This design was run with modified .lib files in place of the original ASAP7 PDK's. Gate delays, capacitances and power were changed (see the excerpt below), so these are not the results of the original ASAP7. The PDK's .lef, .gds and wire RC files are unchanged.

===== config.mk =====
export PLATFORM = asap7
export DESIGN_NAME = calc_gravity_div
export DESIGN_NICKNAME = d
export VERILOG_FILES = /design/src/rtl/calc_gravity_div.sv
export SDC_FILE = /design/constraint.sdc
export NUM_CORES = 1
export LEC_CHECK = 0
export ABC_AREA = 1
export BUFFER_PORTS_ARGS = -buffer_cell BUFx3_ASAP7_75t_R
export CAP_MARGIN = 0
export CORE_MARGIN = 1
export CORE_UTILIZATION = 40
export CORNER = TC
export DETAILED_ROUTE_END_ITERATION = 10
export PLACE_DENSITY = 0.71
export SLEW_MARGIN = 20
export SYNTH_ARGS = -nofsm -noshare
export SYNTH_HDL_FRONTEND = slang
export SYNTH_SLANG_ARGS = --single-unit
export TC_NLDM_LIB_FILES = /design/modified/asap7sc7p5t_AO_RVT_TT_nldm_211120.lib /design/modified/asap7sc7p5t_INVBUF_RVT_TT_nldm_220122.lib /design/modified/asap7sc7p5t_OA_RVT_TT_nldm_211120.lib /design/modified/asap7sc7p5t_SIMPLE_RVT_TT_nldm_211120.lib /design/modified/asap7sc7p5t_SEQ_RVT_TT_nldm_220123.lib
export TNS_END_PERCENT = 100

===== constraint.sdc =====
# times in ps, capacitances in fF
create_clock -name CCLK -period 850 [get_ports CCLK]
set_input_delay 255 -clock CCLK [delete_from_list [all_inputs] [get_ports CCLK]]
set_output_delay 255 -clock CCLK [all_outputs]
set_load 5 [all_outputs]

===== src/rtl/calc_gravity_div.sv =====
// calc_gravity_div: per-frame centre-of-gravity divider.
// Takes the accumulated pixel count and X/Y moment sums at end of frame,
// rejects blobs that are too small, and otherwise computes
// cx = sum_x/sum_s and cy = sum_y/sum_s as unsigned fixed-point values
// using a bit-serial restoring divider (one quotient bit per clock).
module calc_gravity_div #(
  parameter int AREA_WIDTH   = 20,
  parameter int MOMENT_WIDTH = 32,
  parameter int COORD_WIDTH  = 11,
  parameter int FRAC_BITS    = 4,
  localparam int Q           = COORD_WIDTH + FRAC_BITS
) (
  input  logic                    CCLK,
  input  logic                    RST_N,
  input  logic                    iSTART,
  input  logic [AREA_WIDTH-1:0]   iSUM_S,
  input  logic [MOMENT_WIDTH-1:0] iSUM_X,
  input  logic [MOMENT_WIDTH-1:0] iSUM_Y,
  input  logic [AREA_WIDTH-1:0]   iMIN_AREA,
  output logic                    oBUSY,
  output logic                    oVALID,
  output logic                    oFOUND,
  output logic [Q-1:0]            oCX,
  output logic [Q-1:0]            oCY,
  output logic [AREA_WIDTH-1:0]   oAREA,
  output logic                    oDROP
);

  localparam int CNT_W = $clog2(Q);
  localparam logic [CNT_W-1:0] CNT_TOP = CNT_W'(Q - 1);

  typedef enum logic [2:0] {
    ST_IDLE,
    ST_CHECK,
    ST_DIV_X,
    ST_DIV_Y,
    ST_DONE
  } state_t;

  state_t state, state_nxt;

  logic [AREA_WIDTH-1:0]   s_lat;
  logic [AREA_WIDTH-1:0]   min_lat;
  logic [MOMENT_WIDTH-1:0] x_lat;
  logic [MOMENT_WIDTH-1:0] y_lat;
  logic [CNT_W-1:0]        cnt;
  logic [AREA_WIDTH:0]     rem;
  logic                    ovf;
  logic                    found;
  logic [Q-1:0]            qx;
  logic [Q-1:0]            qy;

  logic                    reject;
  logic                    first;
  logic [MOMENT_WIDTH-1:0] div_moment;
  logic [MOMENT_WIDTH-1:0] upper;
  logic                    ovf_now;
  logic                    ovf_cur;
  logic [Q-1:0]            div_low;
  logic                    div_bit;
  logic [AREA_WIDTH:0]     rem_cur;
  logic [AREA_WIDTH+1:0]   shifted;
  logic [AREA_WIDTH+1:0]   trial;
  logic                    trial_ok;
  logic                    q_bit;
  logic [AREA_WIDTH:0]     rem_nxt;

  assign oBUSY  = (state != ST_IDLE);
  assign reject = (s_lat == '0) || (s_lat < min_lat);

  // State register; reset aborts any division in flight.
  always_ff @(posedge CCLK or negedge RST_N) begin
    if (!RST_N) state <= ST_IDLE;
    else        state <= state_nxt;
  end

  // Next-state logic: CHECK either rejects straight to DONE or runs both divisions.
  always_comb begin
    state_nxt = state;
    case (state)
      ST_IDLE:  if (iSTART) state_nxt = ST_CHECK;
      ST_CHECK: state_nxt = reject ? ST_DONE : ST_DIV_X;
      ST_DIV_X: if (cnt == '0) state_nxt = ST_DIV_Y;
      ST_DIV_Y: if (cnt == '0) state_nxt = ST_DONE;
      ST_DONE:  state_nxt = ST_IDLE;
      default:  state_nxt = ST_IDLE;
    endcase
  end

  // One restoring-division step. The integer part of the quotient must fit in
  // COORD_WIDTH bits, so the dividend bits above Q only ever form the starting
  // partial remainder (moment >> COORD_WIDTH); if that is already >= S the
  // quotient would overflow and is forced to all ones instead.
  always_comb begin
    div_moment = (state == ST_DIV_Y) ? y_lat : x_lat;
    first      = (cnt == CNT_TOP);
    upper      = div_moment >> COORD_WIDTH;
    ovf_now    = (upper >= MOMENT_WIDTH'(s_lat));
    ovf_cur    = first ? ovf_now : ovf;
    div_low    = {div_moment[COORD_WIDTH-1:0], {FRAC_BITS{1'b0}}};
    div_bit    = div_low[cnt];
    rem_cur    = first ? upper[AREA_WIDTH:0] : rem;
    shifted    = {rem_cur, div_bit};
    trial      = shifted - {2'b00, s_lat};
    trial_ok   = ~trial[AREA_WIDTH+1];
    q_bit      = ovf_cur | trial_ok;
    rem_nxt    = trial_ok ? trial[AREA_WIDTH:0] : shifted[AREA_WIDTH:0];
  end

  // Operand latches, validity decision and the serial divider datapath.
  always_ff @(posedge CCLK or negedge RST_N) begin
    if (!RST_N) begin
      s_lat   <= '0;
      min_lat <= '0;
      x_lat   <= '0;
      y_lat   <= '0;
      cnt     <= '0;
      rem     <= '0;
      ovf     <= 1'b0;
      found   <= 1'b0;
      qx      <= '0;
      qy      <= '0;
    end else begin
      case (state)
        ST_IDLE: begin
          if (iSTART) begin
            s_lat   <= iSUM_S;
            min_lat <= iMIN_AREA;
            x_lat   <= iSUM_X;
            y_lat   <= iSUM_Y;
          end
        end
        ST_CHECK: begin
          found <= ~reject;
          cnt   <= CNT_TOP;
          rem   <= '0;
          ovf   <= 1'b0;
        end
        ST_DIV_X, ST_DIV_Y: begin
          if (state == ST_DIV_X) qx <= {qx[Q-2:0], q_bit};
          else                   qy <= {qy[Q-2:0], q_bit};
          if (cnt == '0) begin
            cnt <= CNT_TOP;
            rem <= '0;
            ovf <= 1'b0;
          end else begin
            cnt <= cnt - 1'b1;
            rem <= rem_nxt;
            ovf <= ovf_cur;
          end
        end
        default: ;
      endcase
    end
  end

  // Registered result presented on leaving DONE; coordinates only move on a found blob.
  always_ff @(posedge CCLK or negedge RST_N) begin
    if (!RST_N) begin
      oVALID <= 1'b0;
      oFOUND <= 1'b0;
      oCX    <= '0;
      oCY    <= '0;
      oAREA  <= '0;
      oDROP  <= 1'b0;
    end else begin
      oVALID <= (state == ST_DONE);
      oDROP  <= iSTART && (state != ST_IDLE);
      if (state == ST_DONE) begin
        oFOUND <= found;
        oAREA  <= s_lat;
        if (found) begin
          oCX <= qx;
          oCY <= qy;
        end
      end
    end
  end

endmodule


===== asap7_excerpts/config.mk =====
# Excerpt of asap7/config.mk
# A value set with ?= is a default, which the design's own settings replace.
export DONT_USE_CELLS          = *x1p*_ASAP7* *xp*_ASAP7*
export DONT_USE_CELLS          += SDF* ICG*
export IO_PLACER_H             ?= M4
export IO_PLACER_V             ?= M5
export MIN_ROUTING_LAYER       ?= M2
export MIN_CLK_ROUTING_LAYER   ?= M4
export MAX_ROUTING_LAYER       ?= M7

===== asap7_excerpts/tech.lef =====
# Excerpt of asap7/lef/asap7_tech_1x_201209.lef
LAYER M2
  TYPE ROUTING ;
  DIRECTION HORIZONTAL ;
  WIDTH 0.018 ;
  PITCH 0.045 0.036 ;
END M2
LAYER M3
  TYPE ROUTING ;
  DIRECTION VERTICAL ;
  PITCH 0.036 ;
  WIDTH 0.018 ;
END M3
LAYER M4
  TYPE ROUTING ;
  DIRECTION HORIZONTAL ;
  PITCH 0.048 ;
  WIDTH 0.024 ;
END M4
LAYER M5
  TYPE ROUTING ;
  DIRECTION VERTICAL ;
  PITCH 0.048 ;
  WIDTH 0.024 ;
END M5
LAYER M6
  TYPE ROUTING ;
  DIRECTION HORIZONTAL ;
  PITCH 0.064 ;
  WIDTH 0.032 ;
END M6
LAYER M7
  TYPE ROUTING ;
  DIRECTION VERTICAL ;
  PITCH 0.064 ;
  WIDTH 0.032 ;
  TYPE ROUTING ;
  DIRECTION VERTICAL ;
END M7
# Excerpt of asap7/lef/asap7sc7p5t_28_R_1x_220121a.lef
SITE asap7sc7p5t
  CLASS CORE ;
  SIZE 0.054 BY 0.270 ;
END asap7sc7p5t

===== asap7_excerpts/setRC.tcl =====
# Excerpt of asap7/setRC.tcl
# Resistance in kohm and capacitance in fF, per um of wire. Final timing uses extracted values instead.
set_layer_rc -layer M2 -resistance 4.62311E-02 -capacitance 1.84542E-01
set_layer_rc -layer M3 -resistance 3.63251E-02 -capacitance 1.53955E-01
set_layer_rc -layer M4 -resistance 2.03083E-02 -capacitance 1.89434E-01
set_layer_rc -layer M5 -resistance 1.93005E-02 -capacitance 1.71593E-01
set_layer_rc -layer M6 -resistance 1.18619E-02 -capacitance 1.76146E-01
set_layer_rc -layer M7 -resistance 1.25311E-02 -capacitance 1.47030E-01
set_wire_rc -signal -resistance 3.23151E-02 -capacitance 1.73323E-01
set_wire_rc -clock -resistance 5.13971E-02 -capacitance 1.44549E-01

===== asap7_excerpts/modified/cells.lib =====
/* modified .lib (not the original values) */
/* An excerpt, not the whole library; the values are the modified ones that the flow read. Cells:
   for some kinds of gate, the type with the most instances after synthesis of run 1. Some cells of
   the worst setup path after layout of run 1 are included. Some of that path's arcs have their
   delay table, with only the index points near the path's slews and loads. The other tables are
   samples, cut to their first index points. All files have the units and conditions of the first.
   Other cells, attributes and tables are omitted. */
/* /design/modified/asap7sc7p5t_AO_RVT_TT_nldm_211120.lib (modified) */
library (asap7sc7p5t_AO_RVT_TT_nldm_211120) {
  delay_model : table_lookup;
  capacitive_load_unit (1,ff);
  leakage_power_unit : "1pW";
  time_unit : "1ps";
  voltage_unit : "1V";
  input_threshold_pct_fall : 50;
  input_threshold_pct_rise : 50;
  nom_voltage : 0.7;
  output_threshold_pct_fall : 50;
  output_threshold_pct_rise : 50;
  slew_lower_threshold_pct_fall : 10;
  slew_lower_threshold_pct_rise : 10;
  slew_upper_threshold_pct_fall : 90;
  slew_upper_threshold_pct_rise : 90;
  lu_table_template (delay_template_7x7_x1) {
    variable_1 : input_net_transition;
    variable_2 : total_output_net_capacitance;
  }
  power_lut_template (power_template_7x7_x1) {
    variable_1 : input_transition_time;
    variable_2 : total_output_net_capacitance;
  }
  cell (AO21x1_ASAP7_75t_R) {
    area : 0.08748;
    leakage_power () {
      value : 121.333;
    }
    pin (Y) {
      direction : output;
      function : "(A1 * A2) + (B)";
      internal_power () {
        related_pin : "B";
        when : "(!A1 * !A2)";
        rise_power (power_template_7x7_x1) {
          index_1 ("5, 10");
          index_2 ("0.72, 1.44");
          values ( \
            "0.0970291, 0.100921", \
            "0.0930355, 0.0967075" \
          );
        }
      }
    }
    pin (A1) {
      direction : input;
      capacitance : 0.594947;
      rise_capacitance : 0.594947;
      fall_capacitance : 0.585803;
    }
    pin (A2) {
      direction : input;
      capacitance : 0.609921;
      rise_capacitance : 0.609921;
      fall_capacitance : 0.609483;
    }
    pin (B) {
      direction : input;
      capacitance : 0.610689;
      rise_capacitance : 0.604026;
      fall_capacitance : 0.610689;
    }
  }
  cell (AOI21x1_ASAP7_75t_R) {
    area : 0.11664;
    pin (Y) {
      direction : output;
      function : "(!A1 * !B) + (!A2 * !B)";
      timing () {
        related_pin : "A2";
        timing_sense : negative_unate;
        timing_type : combinational;
        cell_rise (delay_template_7x7_x1) {
          index_1 ("10, 20, 40");
          index_2 ("2.88, 5.76");
          values ( \
            "15.4745, 24.0849", \
            "17.5692, 26.1759", \
            "21.4359, 30.277" \
          );
        }
      }
    }
    pin (A1) {
      direction : input;
      capacitance : 1.1904;
      rise_capacitance : 1.17575;
      fall_capacitance : 1.1904;
    }
    pin (A2) {
      direction : input;
      capacitance : 1.03072;
      rise_capacitance : 1.03072;
      fall_capacitance : 1.02984;
    }
    pin (B) {
      direction : input;
      capacitance : 1.21378;
      rise_capacitance : 1.21378;
      fall_capacitance : 1.21167;
    }
  }
}
/* /design/modified/asap7sc7p5t_INVBUF_RVT_TT_nldm_220122.lib (modified) */
library (asap7sc7p5t_INVBUF_RVT_TT_nldm_211120) {
  lu_table_template (delay_template_7x7_x1) {
    variable_1 : input_net_transition;
    variable_2 : total_output_net_capacitance;
  }
  cell (BUFx2_ASAP7_75t_R) {
    area : 0.0729;
    leakage_power () {
      value : 139.155;
    }
    pin (Y) {
      direction : output;
      function : "A";
    }
    pin (A) {
      direction : input;
      capacitance : 0.68922;
      rise_capacitance : 0.68922;
      fall_capacitance : 0.689157;
    }
  }
  cell (BUFx3_ASAP7_75t_R) {
    area : 0.08748;
    pin (Y) {
      direction : output;
      function : "A";
      timing () {
        related_pin : "A";
        timing_sense : positive_unate;
        timing_type : combinational;
        cell_rise (delay_template_7x7_x1) {
          index_1 ("40, 80, 160, 320");
          index_2 ("5.76, 11.52, 23.04, 46.08");
          values ( \
            "24.8937, 30.9756, 42.7956, 66.2009", \
            "30.4597, 36.5463, 48.3883, 71.8474", \
            "38.0104, 44.1108, 55.9121, 79.454", \
            "47.8004, 54.0876, 65.8084, 89.2122" \
          );
        }
      }
    }
    pin (A) {
      direction : input;
      capacitance : 0.812171;
      rise_capacitance : 0.812171;
      fall_capacitance : 0.81214;
    }
  }
  cell (INVx1_ASAP7_75t_R) {
    area : 0.04374;
    leakage_power () {
      value : 50.6472;
    }
    pin (Y) {
      direction : output;
      function : "!A";
      timing () {
        related_pin : "A";
        timing_sense : negative_unate;
        timing_type : combinational;
        cell_fall (delay_template_7x7_x1) {
          index_1 ("40, 80");
          index_2 ("0.72, 1.44");
          values ( \
            "9.55368, 12.8323", \
            "12.4974, 17.0769" \
          );
        }
      }
    }
    pin (A) {
      direction : input;
      capacitance : 0.694319;
      rise_capacitance : 0.694319;
      fall_capacitance : 0.694005;
    }
  }
}
/* /design/modified/asap7sc7p5t_OA_RVT_TT_nldm_211120.lib (modified) */
library (asap7sc7p5t_OA_RVT_TT_nldm_211120) {
  lu_table_template (delay_template_7x7_x1) {
    variable_1 : input_net_transition;
    variable_2 : total_output_net_capacitance;
  }
  power_lut_template (power_template_7x7_x1) {
    variable_1 : input_transition_time;
    variable_2 : total_output_net_capacitance;
  }
  cell (OAI21x1_ASAP7_75t_R) {
    area : 0.11664;
    leakage_power () {
      value : 222.735;
    }
    pin (Y) {
      direction : output;
      function : "(!A1 * !A2) + (!B)";
      timing () {
        related_pin : "A2";
        timing_sense : negative_unate;
        timing_type : combinational;
        cell_rise (delay_template_7x7_x1) {
          index_1 ("10, 20, 40");
          index_2 ("0.72, 1.44, 2.88, 5.76");
          values ( \
            "7.01454, 8.72094, 12.1099, 18.8205", \
            "8.49498, 10.3252, 13.7137, 20.4301", \
            "10.6625, 12.8471, 16.745, 23.6369" \
          );
        }
      }
      internal_power () {
        related_pin : "B";
        when : "(!A1 * A2)";
        rise_power (power_template_7x7_x1) {
          index_1 ("5, 10, 20");
          index_2 ("0.72, 1.44, 2.88");
          values ( \
            "0.20741, 0.209637, 0.213217", \
            "0.201368, 0.205403, 0.206869", \
            "0.198743, 0.199922, 0.204573" \
          );
        }
      }
    }
    pin (A1) {
      direction : input;
      capacitance : 1.10128;
      rise_capacitance : 1.10128;
      fall_capacitance : 1.08608;
    }
    pin (A2) {
      direction : input;
      capacitance : 0.942972;
      rise_capacitance : 0.942972;
      fall_capacitance : 0.942898;
    }
    pin (B) {
      direction : input;
      capacitance : 1.23818;
      rise_capacitance : 1.23606;
      fall_capacitance : 1.23818;
    }
  }
}
/* /design/modified/asap7sc7p5t_SIMPLE_RVT_TT_nldm_211120.lib (modified) */
library (asap7sc7p5t_SIMPLE_RVT_TT_nldm_211120) {
  lu_table_template (delay_template_7x7_x1) {
    variable_1 : input_net_transition;
    variable_2 : total_output_net_capacitance;
  }
  cell (AND2x2_ASAP7_75t_R) {
    area : 0.08748;
    leakage_power () {
      value : 244.151;
    }
    pin (Y) {
      direction : output;
      function : "(A * B)";
      timing () {
        related_pin : "B";
        timing_sense : positive_unate;
        timing_type : combinational;
        cell_fall (delay_template_7x7_x1) {
          index_1 ("20, 40");
          index_2 ("1.44, 2.88");
          values ( \
            "19.2543, 21.6965", \
            "24.3578, 26.8847" \
          );
        }
      }
    }
    pin (A) {
      direction : input;
      capacitance : 0.526825;
      rise_capacitance : 0.526825;
      fall_capacitance : 0.512412;
    }
    pin (B) {
      direction : input;
      capacitance : 0.573691;
      rise_capacitance : 0.573367;
      fall_capacitance : 0.573691;
    }
  }
  cell (MAJx2_ASAP7_75t_R) {
    area : 0.13122;
    leakage_power () {
      value : 188.775;
    }
    pin (Y) {
      direction : output;
      function : "(A * B) + (A * C) + (B * C)";
      timing () {
        related_pin : "A";
        timing_sense : positive_unate;
        timing_type : combinational;
        cell_rise (delay_template_7x7_x1) {
          index_1 ("5, 10");
          index_2 ("1.44, 2.88, 5.76");
          values ( \
            "13.52, 15.9191, 19.9926", \
            "14.4404, 16.8347, 20.9079" \
          );
        }
      }
    }
    pin (A) {
      direction : input;
      capacitance : 0.627499;
      rise_capacitance : 0.627117;
      fall_capacitance : 0.627499;
    }
    pin (B) {
      direction : input;
      capacitance : 1.1841;
      rise_capacitance : 1.17471;
      fall_capacitance : 1.1841;
    }
    pin (C) {
      direction : input;
      capacitance : 1.00696;
      rise_capacitance : 1.00696;
      fall_capacitance : 1.00609;
    }
  }
  cell (NAND2x1_ASAP7_75t_R) {
    area : 0.08748;
    leakage_power () {
      value : 88.4984;
    }
    pin (Y) {
      direction : output;
      function : "(!A) + (!B)";
      timing () {
        related_pin : "B";
        timing_sense : negative_unate;
        timing_type : combinational;
        cell_rise (delay_template_7x7_x1) {
          index_1 ("10, 20");
          index_2 ("0.72, 1.44, 2.88, 5.76, 11.52, 23.04");
          values ( \
            "8.23122, 10.6666, 15.4243, 24.7797, 43.2473, 80.0316", \
            "10.7798, 13.5917, 18.3477, 27.6618, 46.2403, 82.9999" \
          );
        }
      }
    }
    pin (A) {
      direction : input;
      capacitance : 0.851557;
      rise_capacitance : 0.851557;
      fall_capacitance : 0.820415;
    }
    pin (B) {
      direction : input;
      capacitance : 0.851685;
      rise_capacitance : 0.850405;
      fall_capacitance : 0.851685;
    }
  }
  cell (NOR2x1_ASAP7_75t_R) {
    area : 0.08748;
    leakage_power () {
      value : 141.969;
    }
    pin (Y) {
      direction : output;
      function : "(!A * !B)";
      timing () {
        related_pin : "B";
        timing_sense : negative_unate;
        timing_type : combinational;
        cell_fall (delay_template_7x7_x1) {
          index_1 ("10, 20, 40, 80, 160");
          index_2 ("0.72, 1.44, 2.88, 5.76");
          values ( \
            "7.97358, 10.1567, 14.4714, 22.6853", \
            "10.2802, 13.054, 17.483, 25.7831", \
            "13.4449, 17.2255, 23.0598, 32.0265", \
            "17.7658, 22.8452, 30.8919, 42.8583", \
            "23.7382, 30.6692, 41.6167, 58.1596" \
          );
        }
      }
    }
    pin (A) {
      direction : input;
      capacitance : 1.04141;
      rise_capacitance : 1.00229;
      fall_capacitance : 1.04141;
    }
    pin (B) {
      direction : input;
      capacitance : 1.05787;
      rise_capacitance : 1.05787;
      fall_capacitance : 1.0553;
    }
  }
  cell (OR2x2_ASAP7_75t_R) {
    area : 0.08748;
    pin (Y) {
      direction : output;
      function : "(A) + (B)";
      timing () {
        related_pin : "B";
        timing_sense : positive_unate;
        timing_type : combinational;
        cell_rise (delay_template_7x7_x1) {
          index_1 ("80, 160, 320");
          index_2 ("23.04, 46.08");
          values ( \
            "73.1505, 114.728", \
            "83.0004, 124.738", \
            "96.2871, 137.789" \
          );
        }
      }
    }
    pin (A) {
      direction : input;
      capacitance : 0.552322;
      rise_capacitance : 0.540049;
      fall_capacitance : 0.552322;
    }
    pin (B) {
      direction : input;
      capacitance : 0.567633;
      rise_capacitance : 0.567633;
      fall_capacitance : 0.566319;
    }
  }
  cell (OR3x1_ASAP7_75t_R) {
    area : 0.08748;
    leakage_power () {
      value : 125.459;
    }
    pin (Y) {
      direction : output;
      function : "(A) + (B) + (C)";
    }
    pin (A) {
      direction : input;
      capacitance : 0.644745;
      rise_capacitance : 0.644745;
      fall_capacitance : 0.642459;
    }
    pin (B) {
      direction : input;
      capacitance : 0.602838;
      rise_capacitance : 0.5905;
      fall_capacitance : 0.602838;
    }
    pin (C) {
      direction : input;
      capacitance : 0.603149;
      rise_capacitance : 0.589661;
      fall_capacitance : 0.603149;
    }
  }
  cell (TIEHIx1_ASAP7_75t_R) {
    area : 0.04374;
    leakage_power () {
      value : 0.911906;
    }
    pin (H) {
      direction : output;
      function : "1";
    }
  }
  cell (XOR2x2_ASAP7_75t_R) {
    area : 0.16038;
    leakage_power () {
      value : 339.799;
    }
    pin (Y) {
      direction : output;
      function : "(A * !B) + (!A * B)";
      timing () {
        related_pin : "A";
        timing_sense : positive_unate;
        timing_type : combinational;
        when : "!B";
        cell_rise (delay_template_7x7_x1) {
          index_1 ("5, 10, 20");
          index_2 ("1.44, 2.88, 5.76");
          values ( \
            "22.6214, 26.4579, 33.033", \
            "23.806, 27.6399, 34.2149", \
            "26.0026, 29.8185, 36.3706" \
          );
        }
      }
    }
    pin (A) {
      direction : input;
      capacitance : 0.930045;
      rise_capacitance : 0.847538;
      fall_capacitance : 0.930045;
    }
    pin (B) {
      direction : input;
      capacitance : 0.981751;
      rise_capacitance : 0.981751;
      fall_capacitance : 0.97398;
    }
  }
}
/* /design/modified/asap7sc7p5t_SEQ_RVT_TT_nldm_220123.lib (modified) */
library (asap7sc7p5t_SEQ_RVT_TT_nldm_220123) {
  lu_table_template (delay_template_7x7) {
    variable_1 : input_net_transition;
    variable_2 : total_output_net_capacitance;
  }
  power_lut_template (passive_power_template_7x1) {
    variable_1 : input_transition_time;
  }
  cell (DFFASRHQNx1_ASAP7_75t_R) {
    area : 0.37908;
    leakage_power () {
      value : 375.122;
    }
    pin (QN) {
      direction : output;
      function : "IQN";
      timing () {
        related_pin : "CLK";
        timing_sense : non_unate;
        timing_type : rising_edge;
        cell_rise (delay_template_7x7) {
          index_1 ("10, 20");
          index_2 ("5.76, 11.52");
          values ( \
            "64.6707, 84.0936", \
            "67.3576, 86.7968" \
          );
        }
      }
    }
    pin (CLK) {
      direction : input;
      capacitance : 0.495302;
      rise_capacitance : 0.495302;
      fall_capacitance : 0.493373;
      internal_power () {
        when : "(!D * !RESETN * !SETN * !QN)";
        rise_power (passive_power_template_7x1) {
          index_1 ("5, 10");
          values ( \
            "0.165549, 0.163747" \
          );
        }
      }
    }
    pin (D) {
      direction : input;
      capacitance : 0.600997;
      rise_capacitance : 0.600997;
      fall_capacitance : 0.597868;
    }
    pin (RESETN) {
      direction : input;
      capacitance : 0.791575;
      rise_capacitance : 0.791575;
      fall_capacitance : 0.788937;
    }
    pin (SETN) {
      direction : input;
      capacitance : 1.15501;
      rise_capacitance : 1.15265;
      fall_capacitance : 1.15501;
    }
    ff (IQN,IQNN) {
      clear : "!SETN";
      clocked_on : "CLK";
      next_state : "!D";
      preset : "!RESETN";
    }
  }
}

# results with the modified .lib
Word level (Yosys, flattened, before mapping)

Cells that the tools add are included.

$add $sub $neg: 2
Order comparisons: 3
Equality and inequality tests: 8
Multiplexer cells: 17
Bitwise operators: 4
Reductions and logical operators: 13

Operator list:

| kind                | number |
|---|---|
| $mux 21             | 3 |
| $pmux 21 s2         | 1 |
| $mux 32             | 1 |
| $sub 22x20->22      | 1 |
| $ge 21x20->1        | 1 |
| $logic_not 20->1    | 1 |
| $lt 20x20->1        | 1 |
| $mux 3              | 4 |
| $pmux 3 s4          | 1 |
| $pmux 4 s2          | 1 |
| $reduce_and 2->1    | 4 |
| $eq 3x2->1 const B  | 2 |
| $ne 2x2->1 const B  | 3 |
| $lt 4x5->1 const B  | 1 |
| $bmux 1 s4          | 1 |
| $eq 4x4->1 const B  | 1 |
| $logic_not 4->1     | 1 |
| $mux 4              | 1 |
| $sub 4x1->4 const B | 1 |
| $eq 3x1->1 const B  | 1 |
| $eq 3x3->1 const B  | 1 |
| $logic_not 3->1     | 1 |
| $mux 1              | 3 |
| $not 1->1           | 3 |
| other kinds (8)     | 8 |

Input port bits: 107
Output and inout port bits: 54
Register bits: 217

Depth between registers and ports, before layout

Gate-level depths: netlist of run 1.

Word-level depth: 8
Mapped depth: 22

Worst setup path before layout of run 1

OpenSTA, ideal clock, no wires.

Path kind: reg2reg
Start: reg state[1]
End: reg rem[10]
Stages on the path, launching flop included: 22
Clock period less this slack: 405.2 ps
Setup slack: 444.8 ps
Data required time: 835.0 ps
Path buffers: 4
Data arrival time: 390.2 ps
Path through: DFFASRHQNx1 INVx1 NAND3x2 BUFx2 BUFx2 AND2x2 OAI21x1 NOR2x1 AND2x2 OAI21x1 NOR2x1 FAx1 AOI21x1 OAI21x1 AOI21x1 INVx2 OAI21x1 OAI21x1 BUFx6f BUFx6f OAI21x1 OAI21x1

Longest elaborated chain between the ends: 8
Elaborated cells on any way between the ends: 13
Those cells by class: 1 x add/sub; 3 x eq/ne; 7 x mux; 2 x reduce/logical

Ends and longest elaborated chain:

| item                         | line    | text |
|---|---|---|
| from (decl)                  | 40      | `state_t state, state_nxt;` |
| from (signal assigned)       | 74      | `else state <= state_nxt;` |
| $eq 3x2->1                   | 95, 124 |  |
| $mux 32                      | 95      | `div_moment = (state == ST_DIV_Y) ? y_lat : x_lat;` |
| $bmux 1 s4                   | 101     | `div_bit = div_low[cnt];` |
| $mux 1 (not written as such) | 101     |  |
| $sub 22x20->22               | 104     | `trial = shifted - {2'b00, s_lat};` |
| $mux 21                      | 107     | `rem_nxt = trial_ok ? trial[AREA_WIDTH:0] : shifted[AREA_WIDTH:0];` |
| $mux 21                      | 142     | `if (cnt == '0) begin` |
| $pmux 21 s2                  | 124     | `case (state)` |
| to (signal assigned)         | 148     | `rem <= rem_nxt;` |
| to (decl)                    | 47      | `logic [AREA_WIDTH:0] rem;` |

Parallel ways exist; a longest one is shown, timed or not. The select of a mux whose other input is x is not followed.
A chain may end at the register's enable or synchronous reset.

Worst setup path in the final report of run 1

Start: reg cnt[2]
End: reg qx[0]

Longest elaborated chain between the ends: 5
Elaborated cells on any way between the ends: 8
Those cells by class: 1 x add/sub; 1 x eq/ne; 4 x mux; 2 x bitwise

Ends and longest elaborated chain:

| item                                                           | line     | text |
|---|---|---|
| from (decl)                                                    | 46       | `logic [CNT_W-1:0] cnt;` |
| from (signal assigned)                                         | 147      | `cnt <= cnt - 1'b1;` |
| $bmux 1 s4 / $eq 4x4->1 (equally long branches)                | 101, 96  |  |
| $mux 1 (not written as such) / $mux 21 (equally long branches) | 101, 102 |  |
| $sub 22x20->22                                                 | 104      |  |
| $not 1->1                                                      | 105      | `trial_ok = ~trial[AREA_WIDTH+1];` |
| $or 1x1->1 *                                                   | 106      | `q_bit = ovf_cur \| trial_ok;` |
| to (signal assigned)                                           | 140      | `if (state == ST_DIV_X) qx <= {qx[Q-2:0], q_bit};` |
| to (decl)                                                      | 50       | `logic [Q-1:0] qx;` |

Every way passes the cells marked *; elsewhere a longest branch is shown, timed or not. The select of a mux whose other input is x is not followed.

Use of the excerpt's cells after synthesis of run 1

Instances and area:

| cell type        | number | area (µm²) |
|---|---|---|
| INVx1            | 261    | 11.416 |
| DFFASRHQNx1      | 217    | 82.260 |
| OAI21x1          | 211    | 24.611 |
| AO21x1           | 171    | 14.959 |
| NAND2x1          | 170    | 14.872 |
| AND2x2           | 126    | 11.022 |
| NOR2x1           | 120    | 10.498 |
| BUFx2            | 54     | 3.937 |
| AOI21x1          | 29     | 3.383 |
| XOR2x2           | 15     | 2.406 |
| OR3x1            | 12     | 1.050 |
| MAJx2            | 11     | 1.443 |
| OR2x2            | 8      | 0.700 |
| BUFx3            | 7      | 0.612 |
| TIEHIx1          | 1      | 0.044 |
| other types (20) | 146    | 17.511 |
| all cells        | 1559   | 200.723 |

Slew, load and delay along the final worst setup path of run 1

Extracted parasitics: loads include the wires, and delays are computed at the effective capacitance, not at the whole load.

Path kind: reg2reg
Launch clock arrival: 62.5 ps

Arc by arc:

| cell type   | timing arc | transitions  | wire delay to the input (ps) | slew at the input (ps) | fanout | output load (fF) | cell delay (ps) | arrival at the output (ps) |
|---|---|---|---|---|---|---|---|---|
| DFFASRHQNx1 | CLK to QN  | rise to rise | 0.0                          | 13.9                   | 6      | 6.14             | 66.6            | 129.1 |
| INVx1       | A to Y     | rise to fall | 0.8                          | 54.6                   | 1      | 0.98             | 12.0            | 141.9 |
| NAND2x1     | B to Y     | fall to rise | 0.1                          | 13.4                   | 20     | 22.39            | 74.3            | 216.3 |
| OR2x2       | B to Y     | rise to rise | 2.7                          | 177.2                  | 30     | 34.22            | 102.0           | 320.9 |
| BUFx3       | A to Y     | rise to rise | 7.7                          | 152.0                  | 17     | 21.12            | 50.1            | 378.7 |
| OAI21x1     | A1 to Y    | rise to fall | 7.6                          | 60.6                   | 5      | 5.09             | 18.9            | 405.2 |
| AND2x2      | B to Y     | fall to fall | 0.5                          | 26.3                   | 2      | 2.53             | 22.6            | 428.3 |
| OAI22x1     | B1 to Y    | fall to rise | 0.3                          | 12.1                   | 3      | 3.31             | 14.4            | 443.0 |
| NOR2x1      | B to Y     | rise to fall | 0.3                          | 25.8                   | 2      | 1.75             | 15.3            | 458.6 |
| NAND2x1     | B to Y     | fall to rise | 0.1                          | 18.0                   | 1      | 1.04             | 11.5            | 470.2 |
| OAI21x1     | A2 to Y    | rise to fall | 0.1                          | 14.3                   | 3      | 3.41             | 10.5            | 480.7 |
| AOI21x1     | A2 to Y    | fall to rise | 0.7                          | 17.0                   | 4      | 4.76             | 22.4            | 503.9 |
| INVx2       | A to Y     | rise to fall | 0.3                          | 37.7                   | 3      | 2.93             | 12.1            | 516.2 |
| OAI21x1     | A2 to Y    | fall to rise | 0.2                          | 13.7                   | 2      | 2.85             | 12.5            | 528.9 |
| OAI21x1     | B to Y     | rise to fall | 0.4                          | 19.7                   | 20     | 25.91            | 49.1            | 578.4 |
| INVx1       | A to Y     | fall to rise | 2.2                          | 104.8                  | 4      | 4.67             | 38.7            | 619.3 |
| NOR2x1      | B to Y     | rise to fall | 0.4                          | 49.1                   | 2      | 2.16             | 21.6            | 641.3 |
| OAI21x1     | A2 to Y    | fall to rise | 0.3                          | 23.7                   | 1      | 0.72             | 8.9             | 650.4 |

Data arrival time: 650.4 ps
Data required time: 895.9 ps
Setup slack: 245.5 ps

# results with the modified .lib
==> results of run 1 <==
## final timing paths
check                                    start               endpoint  slack [ps]  cells past startpoint
max                         cnt[2]$_DFFE_PN0P_      qx[0]$_DFFE_PN0P_         245                     17
min                        rem[20]$_DFFE_PN0P_    rem[20]$_DFFE_PN0P_          44                      1
max reg2reg                 cnt[2]$_DFFE_PN0P_      qx[0]$_DFFE_PN0P_         245                     17
min reg2reg                rem[20]$_DFFE_PN0P_    rem[20]$_DFFE_PN0P_          44                      1
max in group asynchronous                RST_N  x_lat[15]$_DFFE_PN0P_         454                      2
min in group asynchronous                RST_N      qy[7]$_DFFE_PN0P_         198                      1
## critical path: cells and delay by family (launching register included)
family,cells,cell delay (ps)
simple gates,6,247
compound gates,7,137
buf+inv,4,113
flops,1,67
## registers in the layout (all words and copies together) (netlist names), 20 cells and up
register  cells
rem          21
min_lat      20
y_lat        32
oAREA        20
s_lat        20
x_lat        32
## synth_stat cells, types with 3 or more instances
cell / n / area (sq um)
AND2x2: 126 / 11.02
AND3x1: 20 / 1.750
AO21x1: 171 / 14.96
AO22x1: 6 / 0.7873
AOI21x1: 29 / 3.383
BUFx2: 54 / 3.937
BUFx3: 7 / 0.6124
BUFx6f: 6 / 0.8748
DFFASRHQNx1: 217 / 82.26
INVx1: 261 / 11.42
MAJx2: 11 / 1.443
NAND2x1: 170 / 14.87
NAND2x2: 8 / 1.166
NAND3x1: 9 / 1.443
NOR2x1: 120 / 10.50
OA211x2: 5 / 0.5832
OA21x2: 54 / 5.511
OAI21x1: 211 / 24.61
OAI22x1: 14 / 2.041
OR2x2: 8 / 0.6998
OR3x1: 12 / 1.050
OR4x1: 3 / 0.3062
XNOR2x2: 6 / 0.9623
XOR2x2: 15 / 2.406
## per-stage QoR
step | area, sq um | util | hold WS (ps)
finish | 228.8 | 0.4624 | 43.87
global route | 228.8 | 0.4624 | 44.27
CTS | 228.8 | 0.4624 | 43.62
detailed placement | 224.3 | 0.4533 | 43.90
global placement | 224.3 | 0.4533 | 44.11
floorplan | 210.2 | - | 41.34
## area by class of cell
class,count,share of cell area
multi-input combinational,1008,0.4422
sequential,217,0.3595
timing repair buffer,168,0.06511
inverter,265,0.05116
tie,217,0.04148
tap,164,0.02090
clock buffer,16,0.01803
clock inverter,4,0.001656
## metal layers
| metal | vias to the layer above | GRT usage |
|---|---|---|
| M7 | - | 0 |
| M2 | 8121 | 0.2295 |
| M3 | 896 | 0.1922 |
| M4 | 111 | 0.02489 |
| M5 | 0 | 0.01672 |
| M1 | 5380 | - |
| M6 | 0 | 0 |
## kinds of logic after synthesis
logic type,Yosys count,share of synthesized area
xor+xnor,21,0.01678
fa+ha+maj,12,0.008208
compound gates,494,0.2617
simple gates,481,0.2175
buf+inv,333,0.08578
flops,217,0.4098
other cells,1,0.0002179
==> results.md, run 1 <==
* Post-synth cell types at 35
* Row cnt at 82
* GRT Total Usage at 0.09484
* Area Overhead vs Synth at 14.01%
* Failing checks: slew limit
* Final worst slack at 245.5 ps
* Nets at 1997
* Most common cell after layout, fill and taps aside: INVx1
* Final WL at 4.647 mm
* CP Data Arrival Time at 650 ps
* DR top layer: M5
* Clock period minus worst slack at 604.5 ps
* Vias at 14510
* Largest net degree at the start of global routing at 158
* WL per Instance at 2.257 um
* Clock Pin Slew Worst Setup and Hold Paths at 16 ps
* Synthesis warning total at 1
* Max FO, Critical Path at 30
* H-tree depth at 1
* Sequential share of the synthesized area at 0.4098
* Fraction of registers with async set/reset at 1.000
* Root Buffer: BUFx8
* Relative slew slack at -0.3265
* DRC violation count after routing at 0
* CTS Buffer Depth at 3
* Die width at 24.40 um
* Pins Over Slew Limit at 67
* M2 wire length at 1.759 mm
* IO Count at 161
* RePlAce Congestion at 0.6202
* Antenna viol nets, final at 0
* Max Cap Viol at 0
* Clk sink count at 217
* Diodes inserted at 0
* Gate Count Post-Synth at 1559
* TritonCTS Buffers at 12
* Storage element area at 82.26 sq um
* Synth Area per Inst at 0.1288 sq um
* Die area at 595.4 sq um
* Clock network latency to the later pin of the worst-skew pair at 68 ps
* CP dominant cell by count: OAI21x1
* M4 WL at 487 um
* RSZ-0062 raised after global routing: false
* #FFs+latches synth at 217
* Dominant register cell in the synthesized netlist: DFFASRHQNx1
* Worst-Margin Slew at 424.5 ps
* Starting Density at 0.4055
* # fillers at 2501
* CP required at 896 ps
* CP Cell Sequence: INVx1, NAND2x1, OR2x2, BUFx3, OAI21x1, AND2x2, OAI22x1, NOR2x1, NAND2x1, OAI21x1, AOI21x1, INVx2, OAI21x1, OAI21x1, INVx1, NOR2x1, OAI21x1
* Commonest non-fill, non-tap cells in the layout: INVx1, DFFASRHQNx1, TIEHIx1
* Finished Layout Cells at 2059
* Highest Clock Rate at 1.654 GHz
* Overflow after GRT at 0
* Setup TNS at 0 ps
* Multi-input gate area at 101.2 sq um
* Slowest CP cell: OR2x2
* Post-CTS Hold Fix Bufs at 0
* First-pass GRT wire length at 7.197 mm
* 1st-iter DRT viols at 331
* Final setup violation count at 0
* Post-Syn Area at 200.7 sq um
* M3 Wirelength at 2.268 mm
* Port bufs at 160
* Die height at 24.40 um
* Critical Path Sink Type: flop
* DRT Pass-1 Iters at 4
* Layout cell share with drive strength beyond 1 at 0.2259
* Crit Path Class: reg -> reg
* Startpoint types: flop
* Post-Route Skew at 8.972 ps
* TritonCTS clock tree: done
* Via density at 7.046
* Min-Delay Path Class: reg -> reg
* Outcome: complete, but fails checks
* Max incr delay on CP at 102 ps
* # Post-CTS Setup Buffers at 0
* Core area at 495.0 sq um
* Post-DP HPWL at 3.583 mm
* Fin. Hold Viols at 0
* Tcrit/Tclk final at 0.7112
* Pre-CTS worst setup slack at 255.0 ps
* Vias in the first global route at 13200
* # resized after CTS at 0
* Cells after DPL at 2039
Power of run 1 is not shown: default switching activity piles up to over one toggle a cycle in this logic, so the estimate is an artifact.
==> run 2, diff against run 1 <==
==> constraint.sdc (replaced) <==
# times in ps, capacitances in fF
create_clock -name CCLK -period 558 [get_ports CCLK]
set_input_delay 167.4 -clock CCLK [delete_from_list [all_inputs] [get_ports CCLK]]
set_output_delay 167.4 -clock CCLK [all_outputs]
set_load 5 [all_outputs]
# results with the modified .lib
==> results.md, run 2 (synthesis results as in run 1) <==
* Diodes inserted at 0 (unchanged)
* # resized after CTS at 0 (unchanged)
* Starting Density at 0.4055 (unchanged)
* Final WL at 4.687 mm (+0.86%)
* Area Overhead vs Synth at 14.41%
* Startpoint types: flop
* Clock Pin Slew Worst Setup and Hold Paths at 15 ps (about the same)
* Critical Path Start: state[1]$_DFFE_PN0P_
* Max Cap Viol at 0 (unchanged)
* Die width at 24.40 um (unchanged)
* Row cnt at 82 (unchanged)
* Die area at 595.4 sq um (unchanged)
* Vias in the first global route at 13310 (+0.82%)
* Largest net degree at the start of global routing at 75 (-53%)
* Path depth of the worst reg2reg path at 20 (+3)
* GRT Total Usage at 0.09583 (+0.0009825)
* Min-Delay Path Class: reg -> reg
* DRC violation count after routing at 0 (unchanged)
* Commonest non-fill, non-tap cells in the layout: INVx1, DFFASRHQNx1, TIEHIx1
* Highest Clock Rate at 2.099 GHz (+27%)
* Antenna viol nets, final at 0 (unchanged)
* Crit Path Class: reg -> reg
* Most common cell after layout, fill and taps aside: INVx1
* CP Data Arrival Time at 525 ps (-126 ps)
* Worst Hold End: ovf$_DFFE_PN0P_
* Relative slew slack at 0.3033 (+0.6298)
* Port bufs at 160 (unchanged)
* 1st-iter DRT viols at 239 (-28%)
* Critical Path Sink Type: flop
* # Post-CTS Setup Buffers at 0 (unchanged)
* Vias at 14540 (+0.22%)
* Pins Over Slew Limit at 0 (-100%)
* Hold Path Origin: ovf$_DFFE_PN0P_
* Largest regs: x_lat: 32 flops, y_lat: 32 flops, rem: 21 flops
* H-tree depth at 1 (unchanged)
* TritonCTS Buffers at 12 (unchanged)
* Clock network latency to the later pin of the worst-skew pair at 67 ps (about the same)
* TritonCTS clock tree: done
* Flop2flop setup slack at 82 ps (-164 ps)
* Worst r2r src: state[1]$_DFFE_PN0P_
* CTS Buffer Depth at 3 (unchanged)
* # fillers at 2466 (-1.4%)
* Die height at 24.40 um (unchanged)
* IO Count at 161 (unchanged)
* Via density at 7.034 (-0.17%)
* Post-Route Skew at 8.389 ps (-0.5834 ps)
* Final worst slack at 81.54 ps (-163.9 ps)
* Overflow after GRT at 0 (unchanged)
* Fin. Hold Viols at 0 (unchanged)
* Max FO, Critical Path at 25 (-17%)
* Root Buffer: BUFx8
* Post-DP HPWL at 3.606 mm (+0.63%)
* Layout cell share with drive strength beyond 1 at 0.2291 (+0.003254)
* Setup TNS at 0 ps (unchanged)
* DRT Pass-1 Iters at 5 (+1)
* Nets at 2006 (+0.45%)
* Tcrit/Tclk final at 0.8539 (+0.1427)
* RePlAce Congestion at 0.5971 (-3.7%)
* Final setup violation count at 0 (unchanged)
* Worst-Margin Slew at 223.0 ps (-201.5 ps)
* Reg2reg end: qx[0]$_DFFE_PN0P_
* WL per Instance at 2.268 um (+0.47%)
* First-pass GRT wire length at 7.270 mm (+1.0%)
* Outcome: completed
* Hold path cells at 1 (unchanged)
* Pre-CTS worst setup slack at 85.53 ps (-169.5 ps)
* Clock period minus worst slack at 476.5 ps (-128.1 ps)
* Clk sink count at 217 (unchanged)
* Post-CTS Hold Fix Bufs at 0 (unchanged)
* Core area at 495.0 sq um (unchanged)
* CP required at 606 ps (-290 ps)
* RSZ-0062 raised after global routing: false
run 2: changes by cell type in the layout (fill, tap and decap cells not counted):
cell / previous run / this run
INVx5: 3 / 0
INVx6: 0 / 1
BUFx3: 165 / 174
CKINVDCx8: 0 / 1
BUFx10: 1 / 0
INVx4: 0 / 1
run 2: worst max-delay path, cell delays in order (launching register included):
cell,delay [ps]
DFFASRHQNx1,61
INVx1,26
NAND3x2,50
BUFx3,34
NOR2x1,11
OAI21x1,9
AOI21x1,9
OAI21x1,9
OAI21x1,14
NOR2x1,16
FAx1,20
AOI21x1,20
OAI21x1,12
AOI21x1,23
INVx2,12
OAI21x1,12
OAI21x1,7
BUFx3,32
INVx1,30
NOR2x1,21
OAI21x1,9
run 2: cell type report:
| type | instances | area, sq um | area share |
|---|---|---|---|
| Clock inverter | 4 | 0.5978 | 0.002603 |
| Sequential cell | 217 | 82.26 | 0.3582 |
| Multi-Input combinational cell | 1008 | 101.2 | 0.4407 |
| Tie cell | 217 | 9.492 | 0.04133 |
| Tap cell | 164 | 4.782 | 0.02082 |
| Clock buffer | 15 | 3.980 | 0.01733 |
| Timing Repair Buffer | 177 | 15.63 | 0.06806 |
| Inverter | 265 | 11.71 | 0.05098 |
run 2: routing by layer:
metal | track usage | up-vias | routed length [um]
M1 | - | 5397 | -
M2 | 0.2331 | 8098 | 1766
M3 | 0.1958 | 921 | 2295
M4 | 0.02082 | 120 | 484
M5 | 0.01741 | 2 | 135
M6 | 0.0002106 | 2 | 1
M7 | 0.0005672 | - | 3
run 2: through the flow:
stage / area (sq um) / util / cells / hold slack, ps
final: 229.7 / 0.4640 / 2067 / 42.46
after global routing: 229.7 / 0.4640 / 2067 / 43.52
after CTS: 229.7 / 0.4640 / 2067 / 42.51
after detailed placement: 225.1 / 0.4547 / 2048 / 42.68
after global placement: 225.1 / 0.4547 / 2048 / 42.32
after floorplan: 210.2 / - / 1775 / 41.34
run 2: worst max-delay path by stage:
| stage | end | slack (ps) | depth (start not counted) |
|---|---|---|---|
| after floorplan | rem[10]$_DFFE_PN0P_ | 153 | 21 |
| after global placement | qx[0]$_DFFE_PN0P_ | 96 | 20 |
| after detailed placement | qx[0]$_DFFE_PN0P_ | 86 | 20 |
| after CTS | qx[0]$_DFFE_PN0P_ | 85 | 20 |
| after global routing | qx[0]$_DFFE_PN0P_ | 59 | 20 |
| final | qx[0]$_DFFE_PN0P_ | 82 | 20 |
Power of run 2 is left out for the same reason.
